==> src/rtl/eth_packer_pkg.sv <==
// Shared types and header layout for the Ethernet stream packer.
package eth_packer_pkg;

  typedef enum logic [1:0] {
    IDLE    = 2'd0,
    HEADER  = 2'd1,
    PAYLOAD = 2'd2
  } state_t;

  localparam logic [15:0] HDR_MAGIC     = 16'hE7A5;
  localparam int          HDR_MAGIC_LSB = 48;
  localparam int          HDR_SEQ_LSB   = 32;
  localparam int          HDR_LEN_LSB   = 16;

endpackage

==> src/rtl/sync_fifo_fwft.sv <==
// First-word-fall-through synchronous FIFO; rdata always shows the head entry.
module sync_fifo_fwft #(
  parameter  int DATA_W     = 64,
  parameter  int FIFO_DEPTH = 32,
  localparam int AW         = $clog2(FIFO_DEPTH)
) (
  input  logic              aclk,
  input  logic              aresetn,
  input  logic              push,
  input  logic [DATA_W-1:0] wdata,
  input  logic              pop,
  output logic [DATA_W-1:0] rdata,
  output logic              full,
  output logic              empty,
  output logic [AW:0]       count
);

  logic [DATA_W-1:0] mem [FIFO_DEPTH];
  logic [AW-1:0]     wr_ptr, rd_ptr;
  logic              do_push, do_pop;

  assign full    = (count == (AW+1)'(FIFO_DEPTH));
  assign empty   = (count == '0);
  assign do_push = push & ~full;
  assign do_pop  = pop & ~empty;
  assign rdata   = mem[rd_ptr];

  always_ff @(posedge aclk or negedge aresetn) begin
    if (!aresetn) begin
      wr_ptr <= '0;
      rd_ptr <= '0;
      count  <= '0;
    end else begin
      if (do_push) wr_ptr <= wr_ptr + 1'b1;
      if (do_pop)  rd_ptr <= rd_ptr + 1'b1;
      case ({do_push, do_pop})
        2'b10:   count <= count + 1'b1;
        2'b01:   count <= count - 1'b1;
        default: ;
      endcase
    end
  end

  // Storage needs no reset: pointers and count define what is valid.
  always_ff @(posedge aclk) begin
    if (do_push) mem[wr_ptr] <= wdata;
  end

endmodule

==> src/rtl/eth_stream_packer.sv <==
// Packs raw AXI-Stream beats into header + 1..MAX_BEATS payload frames,
// flushing early on upstream TLAST or after an idle timeout.
module eth_stream_packer
  import eth_packer_pkg::*;
#(
  parameter int DATA_W     = 64,
  parameter int MAX_BEATS  = 16,
  parameter int FIFO_DEPTH = 32,
  parameter int TIMEOUT    = 256
) (
  input  logic              aclk,
  input  logic              aresetn,
  input  logic [DATA_W-1:0] s_axis_tdata,
  input  logic              s_axis_tvalid,
  input  logic              s_axis_tlast,
  output logic              s_axis_tready,
  output logic [DATA_W-1:0] m_axis_tdata,
  output logic              m_axis_tvalid,
  output logic              m_axis_tlast,
  input  logic              m_axis_tready,
  output logic [1:0]        DBG_state,
  output logic [15:0]       DBG_frames_sent
);

  localparam int              AW       = $clog2(FIFO_DEPTH);
  localparam int              LW       = $clog2(MAX_BEATS + 1);
  localparam int              TW       = $clog2(TIMEOUT);
  localparam logic [AW:0]     MAX_CNT  = (AW+1)'(MAX_BEATS);
  localparam logic [TW-1:0]   TMO_LAST = TW'(TIMEOUT - 1);

  state_t            state;
  logic [15:0]       seq, frames_sent;
  logic [LW-1:0]     len, remaining, take_len;
  logic [TW-1:0]     timer;
  logic              flush, rdy, timeout, start, push, pop;
  logic [DATA_W-1:0] fifo_head, hdr;
  logic              fifo_full, fifo_empty;
  logic [AW:0]       fifo_count;

  sync_fifo_fwft #(.DATA_W(DATA_W), .FIFO_DEPTH(FIFO_DEPTH)) u_fifo (
    .aclk    (aclk),
    .aresetn (aresetn),
    .push    (push),
    .wdata   (s_axis_tdata),
    .pop     (pop),
    .rdata   (fifo_head),
    .full    (fifo_full),
    .empty   (fifo_empty),
    .count   (fifo_count)
  );

  // rdy holds tready low through reset and releases it on the first clock after.
  assign s_axis_tready = rdy & ~fifo_full;
  assign push          = s_axis_tvalid & s_axis_tready;
  assign pop           = (state == PAYLOAD) & m_axis_tready & ~fifo_empty;
  assign timeout       = (timer == TMO_LAST);
  assign start         = (state == IDLE) &&
                         ((fifo_count >= MAX_CNT) || ((flush || timeout) && fifo_count != '0));
  assign take_len      = (fifo_count >= MAX_CNT) ? LW'(MAX_BEATS) : LW'(fifo_count);

  always_ff @(posedge aclk or negedge aresetn) begin
    if (!aresetn) begin
      rdy   <= 1'b0;
      flush <= 1'b0;
      timer <= '0;
    end else begin
      rdy <= 1'b1;
      // A tlast beat landing on the frame-start cycle is not in that frame, so it wins.
      if (push && s_axis_tlast) flush <= 1'b1;
      else if (start)           flush <= 1'b0;
      if (push || start)
        timer <= '0;
      else if (state == IDLE && fifo_count != '0 && fifo_count < MAX_CNT && !timeout)
        timer <= timer + 1'b1;
    end
  end

  always_ff @(posedge aclk or negedge aresetn) begin
    if (!aresetn) begin
      state       <= IDLE;
      seq         <= '0;
      len         <= '0;
      remaining   <= '0;
      frames_sent <= '0;
    end else begin
      case (state)
        IDLE: if (start) begin
          state     <= HEADER;
          len       <= take_len;
          remaining <= take_len;
        end
        HEADER: if (m_axis_tready) state <= PAYLOAD;
        PAYLOAD: if (m_axis_tready) begin
          remaining <= remaining - 1'b1;
          if (remaining == LW'(1)) begin
            seq         <= seq + 1'b1;
            frames_sent <= frames_sent + 1'b1;
            state       <= IDLE;
          end
        end
        default: state <= IDLE;
      endcase
    end
  end

  always_comb begin
    hdr = '0;
    hdr[HDR_MAGIC_LSB +: 16] = HDR_MAGIC;
    hdr[HDR_SEQ_LSB   +: 16] = seq;
    hdr[HDR_LEN_LSB   +: 16] = 16'(len);
  end

  always_comb begin
    m_axis_tdata = '0;
    if (state == HEADER)       m_axis_tdata = hdr;
    else if (state == PAYLOAD) m_axis_tdata = fifo_head;
  end

  assign m_axis_tvalid   = (state == HEADER) || (state == PAYLOAD);
  assign m_axis_tlast    = (state == PAYLOAD) && (remaining == LW'(1));
  assign DBG_state       = state;
  assign DBG_frames_sent = frames_sent;

endmodule

==> config.mk <==
export PLATFORM = ihp-sg13g2
export DESIGN_NAME = eth_stream_packer
export DESIGN_NICKNAME = d
export VERILOG_FILES = /design/src/rtl/eth_packer_pkg.sv /design/src/rtl/sync_fifo_fwft.sv /design/src/rtl/eth_stream_packer.sv
export SDC_FILE = /design/constraint.sdc
export NUM_CORES = 2
export LEC_CHECK = 0
export BUFFER_PORTS_ARGS = -buffer_cell sg13g2_buf_4
export CORE_MARGIN = 20
export CORE_UTILIZATION = 56
export DETAILED_ROUTE_END_ITERATION = 8
export PLACE_DENSITY = 0.74
export SKIP_LAST_GASP = 1
export SLEW_MARGIN = 20
export SYNTH_ARGS = -nofsm -noshare
export SYNTH_HDL_FRONTEND = slang
export SYNTH_SLANG_ARGS = --single-unit
==> constraint.sdc <==
create_clock -name aclk -period 2 [get_ports aclk]
set_input_delay 0.3 -clock aclk [delete_from_list [all_inputs] [get_ports aclk]]
set_output_delay 0.3 -clock aclk [all_outputs]
set_load 0.03 [all_outputs]
==> ihp-sg13g2_excerpts/config.mk <==
# Some lines of ihp-sg13g2/config.mk
# The design's config.mk overrides what is set with ?=.
export DONT_USE_CELLS += \
sg13g2_lgcp_1 \
sg13g2_sighold \
sg13g2_slgcp_1 \
sg13g2_dfrbp_2
export IO_PLACER_V ?= Metal2
export IO_PLACER_H ?= Metal3
export CORE_MARGIN ?= 17.5
export PLACE_DENSITY ?= 0.65
export MIN_ROUTING_LAYER    ?= Metal2
export MAX_ROUTING_LAYER    ?= Metal5
==> ihp-sg13g2_excerpts/tech.lef <==
# Some lines of ihp-sg13g2/lef/sg13g2_tech.lef
LAYER Metal1
  TYPE ROUTING ;
  DIRECTION HORIZONTAL ;
  PITCH 0.42 ;
  WIDTH 0.16 ;
END Metal1
LAYER Metal2
  TYPE ROUTING ;
  DIRECTION VERTICAL ;
  PITCH 0.48 ;
  WIDTH 0.20 ;
END Metal2
LAYER Metal3
  TYPE ROUTING ;
  DIRECTION HORIZONTAL ;
  PITCH 0.42 ;
  WIDTH 0.20 ;
END Metal3
LAYER Metal4
  TYPE ROUTING ;
  DIRECTION VERTICAL ;
  PITCH 0.48 ;
  WIDTH 0.20 ;
END Metal4
LAYER Metal5
  TYPE ROUTING ;
  DIRECTION HORIZONTAL ;
  PITCH 0.42 ;
  WIDTH 0.20 ;
END Metal5
# Some lines of ihp-sg13g2/lef/sg13g2_stdcell.lef
SITE CoreSite
  CLASS CORE ;
  SIZE 0.48 BY 3.78 ;
END CoreSite
==> ihp-sg13g2_excerpts/setRC.tcl <==
# Some lines of ihp-sg13g2/setRC.tcl
# kohm/um and pF/um, for estimates until the routed wires are extracted.
set_layer_rc -layer Metal2 -resistance 2.53519E-03 -capacitance 1.69121E-04
set_layer_rc -layer Metal3 -resistance 1.54329E-03 -capacitance 1.82832E-04
set_layer_rc -layer Metal4 -resistance 6.31424E-04 -capacitance 1.66454E-04
set_layer_rc -layer Metal5 -resistance 6.84051E-04 -capacitance 8.57431E-05
set_wire_rc -signal -resistance 2.07259E-03 -capacitance 1.73072E-04
set_wire_rc -clock -resistance 2.48603E-03 -capacitance 1.44812E-04
==> ihp-sg13g2_excerpts/cells.lib <==
/* An excerpt, not the whole library; the values are those that the flow read. Cells: for some kinds
   of gate, the type with the most total area after synthesis. Some cells of the worst setup path
   after synthesis are included. Delay tables are given for some arcs of that path. The other tables
   are samples, cut to their first index points. Other cells, attributes and tables are omitted. */
/* ihp-sg13g2/lib/sg13g2_stdcell_typ_1p20V_25C.lib */
library (sg13g2_stdcell_typ_1p20V_25C) {
  delay_model : table_lookup;
  capacitive_load_unit (1,pf);
  leakage_power_unit : "1pW";
  time_unit : "1ns";
  voltage_unit : "1V";
  nom_temperature : 25;
  nom_voltage : 1.2;
  operating_conditions (sg13g2_stdcell_typ_1p20V_25C) {
    process : 1;
    temperature : 25;
    voltage : 1.2;
  }
  power_lut_template (POWER_7x7ds1) {
    variable_1 : input_transition_time;
    variable_2 : total_output_net_capacitance;
  }
  lu_table_template (TIMING_DELAY_7x7ds1) {
    variable_1 : input_net_transition;
    variable_2 : total_output_net_capacitance;
  }
  power_lut_template (passive_POWER_7x1ds1) {
    variable_1 : input_transition_time;
  }
  cell (sg13g2_buf_8) {
    area : 23.5872;
    cell_leakage_power : 692.69;
    pin (X) {
      direction : "output";
      function : "A";
      max_capacitance : 2.4;
    }
    pin (A) {
      direction : "input";
      capacitance : 0.00856578;
    }
  }
  cell (sg13g2_dfrbpq_1) {
    area : 48.9888;
    cell_leakage_power : 510.516;
    pin (Q) {
      direction : "output";
      function : "IQ";
      max_capacitance : 0.3;
      timing () {
        related_pin : "CLK";
        timing_sense : non_unate;
        timing_type : rising_edge;
        cell_rise (TIMING_DELAY_7x7ds1) {
          index_1 ("0.0186, 0.0966, 0.174, 0.3294, 0.6408, 1.263, 2.5074");
          index_2 ("0.001, 0.0234, 0.039, 0.0648, 0.108, 0.18, 0.3");
          values ( \
            "0.156312, 0.221556, 0.264872, 0.336742, 0.456284, 0.655461, 0.98727", \
            "0.193883, 0.259702, 0.303134, 0.374646, 0.494267, 0.693571, 1.02603", \
            "0.219552, 0.28525, 0.328671, 0.400172, 0.519756, 0.718981, 1.05283", \
            "0.258003, 0.323679, 0.367198, 0.438686, 0.558207, 0.75734, 1.0894", \
            "0.313349, 0.378983, 0.422406, 0.494019, 0.613563, 0.812697, 1.14462", \
            "0.389671, 0.455303, 0.498808, 0.570266, 0.689911, 0.889149, 1.22102", \
            "0.492522, 0.55849, 0.601935, 0.673454, 0.793027, 0.992345, 1.32417" \
          );
        }
      }
    }
    pin (CLK) {
      direction : "input";
      capacitance : 0.00276968;
      internal_power () {
        rise_power (passive_POWER_7x1ds1) {
          index_1 ("0.0186, 0.0966");
          values ( \
            "0.0110468, 0.0106605" \
          );
        }
      }
    }
    pin (D) {
      direction : "input";
      capacitance : 0.00141962;
    }
    pin (RESET_B) {
      direction : "input";
      capacitance : 0.00508666;
    }
    ff (IQ,IQN) {
      clear : "RESET_B'";
      clocked_on : "CLK";
      next_state : "D";
    }
  }
  cell (sg13g2_mux2_1) {
    area : 18.144;
    cell_leakage_power : 246.339;
    pin (X) {
      direction : "output";
      function : "(!S*A0)+(S*A1)";
      max_capacitance : 0.3;
      internal_power () {
        related_pin : "S";
        rise_power (POWER_7x7ds1) {
          index_1 ("0.0186, 0.0966");
          index_2 ("0.001, 0.0234");
          values ( \
            "0.00907677, 0.00945737", \
            "0.00898543, 0.00934673" \
          );
        }
      }
    }
    pin (A0) {
      direction : "input";
      capacitance : 0.00278055;
    }
    pin (A1) {
      direction : "input";
      capacitance : 0.00288461;
    }
    pin (S) {
      direction : "input";
      capacitance : 0.00505031;
    }
  }
  cell (sg13g2_mux4_1) {
    area : 38.1024;
    pin (X) {
      direction : "output";
      function : "(A0*(!S0*!S1))+(A1*(S0*!S1))+(A2*(!S0*S1))+(A3*(S0*S1))";
      max_capacitance : 0.3;
      timing () {
        related_pin : "A0";
        timing_sense : positive_unate;
        timing_type : combinational;
        cell_fall (TIMING_DELAY_7x7ds1) {
          index_1 ("0.0186, 0.0966, 0.174, 0.3294, 0.6408, 1.263, 2.5074");
          index_2 ("0.001, 0.0234, 0.039, 0.0648, 0.108, 0.18, 0.3");
          values ( \
            "0.160107, 0.239196, 0.27888, 0.338862, 0.435718, 0.595361, 0.860521", \
            "0.191998, 0.271473, 0.310727, 0.371028, 0.467848, 0.627889, 0.89278", \
            "0.216852, 0.296916, 0.336302, 0.396654, 0.493608, 0.653345, 0.920447", \
            "0.257202, 0.339716, 0.37964, 0.440488, 0.537758, 0.697489, 0.962998", \
            "0.316184, 0.404079, 0.445711, 0.507291, 0.604985, 0.765144, 1.03061", \
            "0.394519, 0.49329, 0.537469, 0.601333, 0.699728, 0.859713, 1.12546", \
            "0.494955, 0.611746, 0.660329, 0.728932, 0.831233, 0.99216, 1.25803" \
          );
        }
      }
    }
    pin (A0) {
      direction : "input";
      capacitance : 0.0027824;
    }
    pin (A1) {
      direction : "input";
      capacitance : 0.00275974;
    }
    pin (A2) {
      direction : "input";
      capacitance : 0.00278105;
    }
    pin (A3) {
      direction : "input";
      capacitance : 0.00284281;
    }
    pin (S0) {
      direction : "input";
      capacitance : 0.00824878;
    }
    pin (S1) {
      direction : "input";
      capacitance : 0.00501805;
    }
  }
  cell (sg13g2_nand2_1) {
    area : 7.2576;
    cell_leakage_power : 81.2456;
    pin (Y) {
      direction : "output";
      function : "!(A*B)";
      max_capacitance : 0.3;
    }
    pin (A) {
      direction : "input";
      capacitance : 0.00288593;
    }
    pin (B) {
      direction : "input";
      capacitance : 0.00297812;
    }
  }
  cell (sg13g2_nand3_1) {
    area : 9.072;
    pin (Y) {
      direction : "output";
      function : "!(A*B*C)";
      max_capacitance : 0.3;
      timing () {
        related_pin : "B";
        timing_sense : negative_unate;
        timing_type : combinational;
        cell_fall (TIMING_DELAY_7x7ds1) {
          index_1 ("0.0186, 0.0966, 0.174, 0.3294, 0.6408, 1.263, 2.5074");
          index_2 ("0.001, 0.0234, 0.039, 0.0648, 0.108, 0.18, 0.3");
          values ( \
            "0.0533148, 0.188643, 0.281644, 0.435409, 0.692412, 1.12095, 1.83511", \
            "0.0793009, 0.223065, 0.316535, 0.470481, 0.727995, 1.15692, 1.87092", \
            "0.0964369, 0.254611, 0.349713, 0.504202, 0.761771, 1.19054, 1.9057", \
            "0.119542, 0.308527, 0.411013, 0.569884, 0.82877, 1.25777, 1.97299", \
            "0.151558, 0.395689, 0.514605, 0.689952, 0.960926, 1.39386, 2.10871", \
            "0.19783, 0.52577, 0.675432, 0.886294, 1.19177, 1.65365, 2.38264", \
            "0.268195, 0.709684, 0.911292, 1.18024, 1.55747, 2.09096, 2.88425" \
          );
        }
      }
    }
    pin (A) {
      direction : "input";
      capacitance : 0.00287977;
    }
    pin (B) {
      direction : "input";
      capacitance : 0.00300949;
    }
    pin (C) {
      direction : "input";
      capacitance : 0.00297917;
    }
  }
  cell (sg13g2_o21ai_1) {
    area : 9.072;
    cell_leakage_power : 126.64;
    pin (Y) {
      direction : "output";
      function : "!((A1+A2)*B1)";
      max_capacitance : 0.3;
    }
    pin (A1) {
      direction : "input";
      capacitance : 0.00337155;
    }
    pin (A2) {
      direction : "input";
      capacitance : 0.0033406;
    }
    pin (B1) {
      direction : "input";
      capacitance : 0.00320963;
    }
  }
}
# Yosys cells after proc, flatten, opt, wreduce, memory -nomap -nowiden
# Memory sizes are Yosys's and may differ from the RTL's.
# Cells that the tools add are included.
# totals
latch_bits	0
ramBits	2048
elab_cells	82
n_memories	1
register_bits	70
out_inout_bits	85
in_bits	69
rom_bits	0
# memory_table
memory	words	width	read_ports	rd_ports_with_merged_regs	write_ports	line	source
u_fifo.mem	32	64	1	0	1	sync_fifo_fwft.sv:18	logic [DATA_W-1:0] mem [FIFO_DEPTH];
# op_classes
magnitude_cmp	2
eq_ne	11
n_mux	18
shift	0
multipliers	0
reduce_logical	23
bitwise_logic	8
n_addsub	8
n_div	0
# op_table
operator	n
two-way mux 64 bit	2
adder 16 x 1 -> 16 bit (second input constant)	2
two-way mux 8 bit	2
two-way mux 5 bit	3
case mux 6 bit (2 select lines)	1
adder 5 x 1 -> 5 bit (second input constant)	2
case mux 5 bit (2 select lines)	1
adder 8 x 1 -> 8 bit (second input constant)	1
== test 8 bit (second input constant)	1
two-way mux 2 bit	4
nonzero test 2 bit	4
logical AND 1 bit	7
adder 6 x 1 -> 6 bit (second input constant)	1
AND 1 bit	6
== test 6 bit (second input constant)	1
>= comparator 6 x 5 -> 1 bit (second input constant)	1
logical NOT 6 bit	1
< comparator 6 x 5 -> 1 bit (second input constant)	1
!= test 2 bit (second input constant)	3
case mux 2 bit (3 select lines)	1
AND reduction 3 bit	2
nonzero test 6 bit	1
subtractor 6 x 1 -> 6 bit (second input constant)	1
== test 5 x 1 -> 1 bit (second input constant)	1
11 further kinds	20

# Longest topological paths before layout
# depth
word_depth	7
depth_mapped	12
depth_no_buf	6

# By module
# Synthesis repeated with hierarchy kept, for this count alone.
# hier_totals
cells_unflattened	6549
area_unflattened_um2	181420.0
# by_module_without_submodules
module	area_each_um2	cells_per_inst	seq_area_each_um2	instances
sync_fifo_fwft	176003.1	6209	101112.9	1
eth_stream_packer	5416.9	340	2645.4	1

# Worst setup path after synthesis
# Ideal clock, no wire load.
# synth_timing
kind	register -> output
startpoint	reg u_fifo.rd_ptr[0]
endpoint	out m_axis_tdata[50]
slack_ns	0.247
path_stages_with_launch	9
arrival_time_ns	1.453
t_required_ns	1.700
n_path_buf	4
path_cell_list	dfrbpq_1 buf_4 buf_2 buf_4 buf_2 mux4_1 mux4_1 nand2_1 nand3_1
# synth_via
elab_chain_len	3
# synth_lines
item	line	source
start: declaration	sync_fifo_fwft.sv:19	logic [AW-1:0] wr_ptr, rd_ptr;
start signal: assignment	sync_fifo_fwft.sv:35	if (do_pop) rd_ptr <= rd_ptr + 1'b1;
memory read (32 x 64 bit)	--	
two-way mux 64 bit	eth_stream_packer.sv:116	else if (state == PAYLOAD) m_axis_tdata = fifo_head;
two-way mux 64 bit	eth_stream_packer.sv:115	if (state == HEADER) m_axis_tdata = hdr;
end: declaration	eth_stream_packer.sv:17	output logic [DATA_W-1:0] m_axis_tdata,
# Every way passes these cells.

# Final worst setup path
# layout_timing
startpoint	reg u_fifo.rd_ptr[0]
endpoint	out m_axis_tdata[32]
# The elaborated chain is that of the path after synthesis.

# The excerpt's cells in the synthesized netlist
# synth_cells_by_type
lib_cell	n	area_um2
dfrbpq_1	2118	103758.3
mux2_1	2116	38392.7
mux4_1	513	19546.5
buf_8	138	3255.0
o21ai_1	166	1506.0
nand2_1	125	907.2
nand3_1	44	399.2
other types (31)	1253	14333.2
all cells	6473	182098.1

# Worst setup path after synthesis, arc by arc
# Ideal clock, no wire load.
# synth_launch
kind	register -> output
launch_clk_at_ns	0.0000
# synth_arcs
lib_cell	pins	edge_in_out	input_transition_ns	load_pF	cell_delay_ns
dfrbpq_1	CLK -> Q	rise -> rise	0.0000	0.0039	0.1557
buf_4	A -> X	rise -> rise	0.0281	0.0183	0.0901
buf_2	A -> X	rise -> rise	0.0359	0.0246	0.1007
buf_4	A -> X	rise -> rise	0.0614	0.0670	0.1480
buf_2	A -> X	rise -> rise	0.0825	0.0983	0.2298
mux4_1	S0 -> X	rise -> fall	0.2082	0.0027	0.2741
mux4_1	A0 -> X	fall -> fall	0.0404	0.0029	0.1756
nand2_1	B -> Y	fall -> rise	0.0439	0.0031	0.0414
nand3_1	B -> Y	rise -> fall	0.0394	0.0300	0.2372
# synth_capture
arrival_time_ns	1.4526
t_required_ns	1.7000
slack_ns	0.2474

==> results.md <==
- Sw Share: 0.206
- Num CTS Buffers: approximately 350
- Comb power frac: 0.264
- RSZ-0062 raised after global routing: yes
- Finished Cell Area: 0.223 mm2
- Synth area leader: dfrbpq_1
- Post-synthesis compound-gate area fraction: 0.0209
- Layout area overhead: 22.6%
- Multiplexer share of the synthesized area: 0.318
- Peak VDD IR: 0.0153 V
- Final wirelength: about 370 mm
- Largest net degree at the start of global routing: 17
- Share of layout cells above drive strength 1: 0.135
- Port Buf Inserts: roughly 150
- Worst rel slew slack: 0.851
- Drt wl/cell: approximately 38 um
- Worst-Margin Slew: around 370 ps
- ANT nets after route: 0
- Worst r2r src: u_fifo.count[2]
- Yosys warns: 1
- First-pass GRT wire length: 533 mm
- Setup TNS: -15280 ps
- DIE HEIGHT: roughly 610 um
- Max Slew Vio Count: 0
- DR pass1 iterations: 5
- Setup crit start: u_fifo.rd_ptr[0]
- Final WS setup: -387 ps
- Vias: 59200
- Primary FF master, synth: dfrbpq_1
- Crit path DAT: 2090 ps
- Tmin final: 2390 ps
- P_sw: roughly 35 mW
- Avg Cell Area, Syn: approximately 28 um2
- Crit. End Element: primary output
- Htree depth: 6
- Skew-Pair Late Insertion Delay: around 450 ps
- GRT Total Usage: 0.123
- Yosys cell types: 38
- Sequential fraction of the synthesis area: 0.570
- Hold Fails Final Rpt: 0
- DRT iter0 DRCs: just under 3000
- Final HPWL DP: roughly 270 mm
- Vias per Instance: roughly 6
- Top Ports: between 150 and 200
- CTS tree: done
- # DRC: 0
- CTS Sinks: approximately 2100
- Clk buf depth: 4
- Commonest non-fill, non-tap cells in the layout: dfrbpq_1, mux2_1, tiehi, buf_1, mux4_1
- Status: finished with violations
- Largest family of logic cells by synthesized area: multiplexers
- Core Util, Final: 0.691
- Type of the most critical hold path: input port to flop
- Req. time, crit path: between 1500 and 2000 ps
- Simple-Gate Fraction of Synth Area: 0.0231
- Antenna violations before repair: 5
- Reg clk slew, reported paths: ~30 ps
- Failing checks: max-fanout violations, negative setup slack
- Max-cap violations: 0
- Min-Delay Startpoint: s_axis_tvalid
- Max Fclk: around 420 MHz
- FF/Latch Area: between 0.1 and 0.15 mm2
- Leak: 8200 nW
- Power per Cell Area: 768 mW/mm2
- Routability cong.: ~0.47
- Pint: between 100 and 150 mW
- Hold Worst Slack: between 200 and 250 ps
- Crit share post-route: 1.19
- Post-Syn Area: between 0.15 and 0.2 mm2
- Worst clock skew: roughly 13 ps
- Initial Util: 0.564
- Tap Count: 0
- Root buffer cell: buf_16
- Post-synthesis xor/xnor area fraction: 0.00430
- Clock network fraction of total power: 0.236
- CP Max Fanout: 8
- Placed cell area: roughly 0.20 mm2
- Cell Rows: 150
- FILL cells: 12900
- Die area: about 0.37 mm2
- Power share of the sequential group: 0.500
- Area of the multi-input gates: around 0.067 mm2
- GRT overflow: 0
- Max-fanout violation count: 2
- Vias in the first global route: approximately 64000
- Die Wd: roughly 610 um
- NumNets Final: 9616
- Core area: roughly 0.32 mm2
- Setup-failing EPs final: between 60 and 70
- Type of origin of the critical path: flop
- Largest cells by area after synthesis: dfrbpq_1, mux2_1, mux4_1
- Synth top area share: 0.570
- Yosys reg bits: 2118
- CP Class: flop to primary output
- Mapped Cells: 6473
-- synthesized netlist by cell type, types with 4 or more instances --
| library cell | count |
|---|---|
| xor2_1 | 12 |
| o21ai_1 | 166 |
| nand3_1 | 44 |
| nor3_1 | 14 |
| nand4_1 | 10 |
| nor4_2 | 4 |
| nor2_2 | 11 |
| buf_8 | 138 |
| nor2_1 | 57 |
| nand2_2 | 14 |
| buf_16 | 70 |
| buf_4 | 84 |
| and3_1 | 5 |
| xnor2_1 | 42 |
| or2_1 | 17 |
| mux4_1 | 513 |
| nor2b_1 | 16 |
| buf_2 | 126 |
| nand2_1 | 125 |
| nor4_1 | 4 |
| a21oi_1 | 83 |
| a22oi_1 | 62 |
| a21o_1 | 11 |
| dfrbpq_1 | 2118 |
| inv_1 | 57 |
| mux2_1 | 2116 |
| buf_1 | 345 |
| nand2b_1 | 93 |
| a221oi_1 | 49 |
| and2_1 | 55 |
-- registers in the layout (all words and copies together), names as in the netlist --
register         cells
DBG_frames_sent     16
DBG_state            2
flush                1
len                  5
rdy                  1
remaining            5
seq                 16
timer                8
u_fifo.count         6
u_fifo.mem        2048
u_fifo.rd_ptr        5
u_fifo.wr_ptr        5
-- stage by stage --
| stage | setup slack [ps] | power [mW] | cells |
|---|---|---|---|
| floorplan | 247 | 115 | 8521 |
| global placement | -189 | 125 | 9046 |
| detailed placement | -257 | 127 | 9048 |
| CTS | -490 | 170 | 9532 |
| global route | -570 | 177 | 9573 |
| finish | -387 | 171 | 9578 |
-- area by class of cell --
class	instances	share of cell area
antenna	5	0.000122
clock buffer	373	0.0758
clock inverter	1	0.0000325
inverter	57	0.00143
multi-input combinational	3534	0.300
sequential	2118	0.465
tie	2049	0.0666
timing repair buffer	1441	0.0909
-- power groups by stage --
stage | clock [mW] | combinational [mW] | sequential [mW]
global placement | 0 | 40.0 | 85.5
CTS | 40.4 | 43.9 | 85.7
finish | 40.4 | 45.2 | 85.7
detailed placement | 0 | 40.6 | 86.1
floorplan | 0 | 31.2 | 83.7
global route | 42.0 | 47.8 | 86.8
-- logic make-up (layout without fill, tap and decap cells) --
| group | count (synthesis) | after routing |
|---|---|---|
| compound gates | 372 | 372 |
| xor+xnor | 54 | 54 |
| buf+inv | 820 | 1872 |
| flops | 2118 | 2118 |
| mux | 2629 | 2629 |
| other cells | 1 | 2054 |
| simple gates | 479 | 479 |
-- what timing repair did --
item | in CTS | in global routing
hold endpoints to repair | 245 | 3
setup buffers | 44 | 44
setup endpoints to repair | 64 | 101
pin swaps | 114 | 79
hold buffers | 66 | 1
gates resized for setup | 308 | 119
cloned | 0 | 0
-- per-layer routing --
layer	track usage	up-vias	routed length (um)
Metal5	0	-	145
Metal4	0.00362	11	8240
Metal3	0.203	955	163000
Metal2	0.296	28200	195000
Metal1	-	30000	-
-- final timing paths --
path | end | slack, ps | cells past startpoint
max in group asynchronous | u_fifo.wr_ptr[3] | 1010 | 4
min in group asynchronous | rdy | 440 | 2
max reg2reg | u_fifo.mem[7][27] | 130 | 8
min reg2reg | timer[7] | 280 | 2
max | m_axis_tdata[32] | -390 | 9
min | u_fifo.wr_ptr[1] | 240 | 6
-- worst max-delay path, cell delays in order, from the launching register on --
cell and delay [ps]:
dfrbpq_2 270, buf_16 130, buf_1 100, buf_8 120
mux4_1 160, mux2_1 110, a21oi_2 100, o21ai_1 320
buf_2 210, buf_8 100
Note: power is estimated with default switching activity, not from simulation.
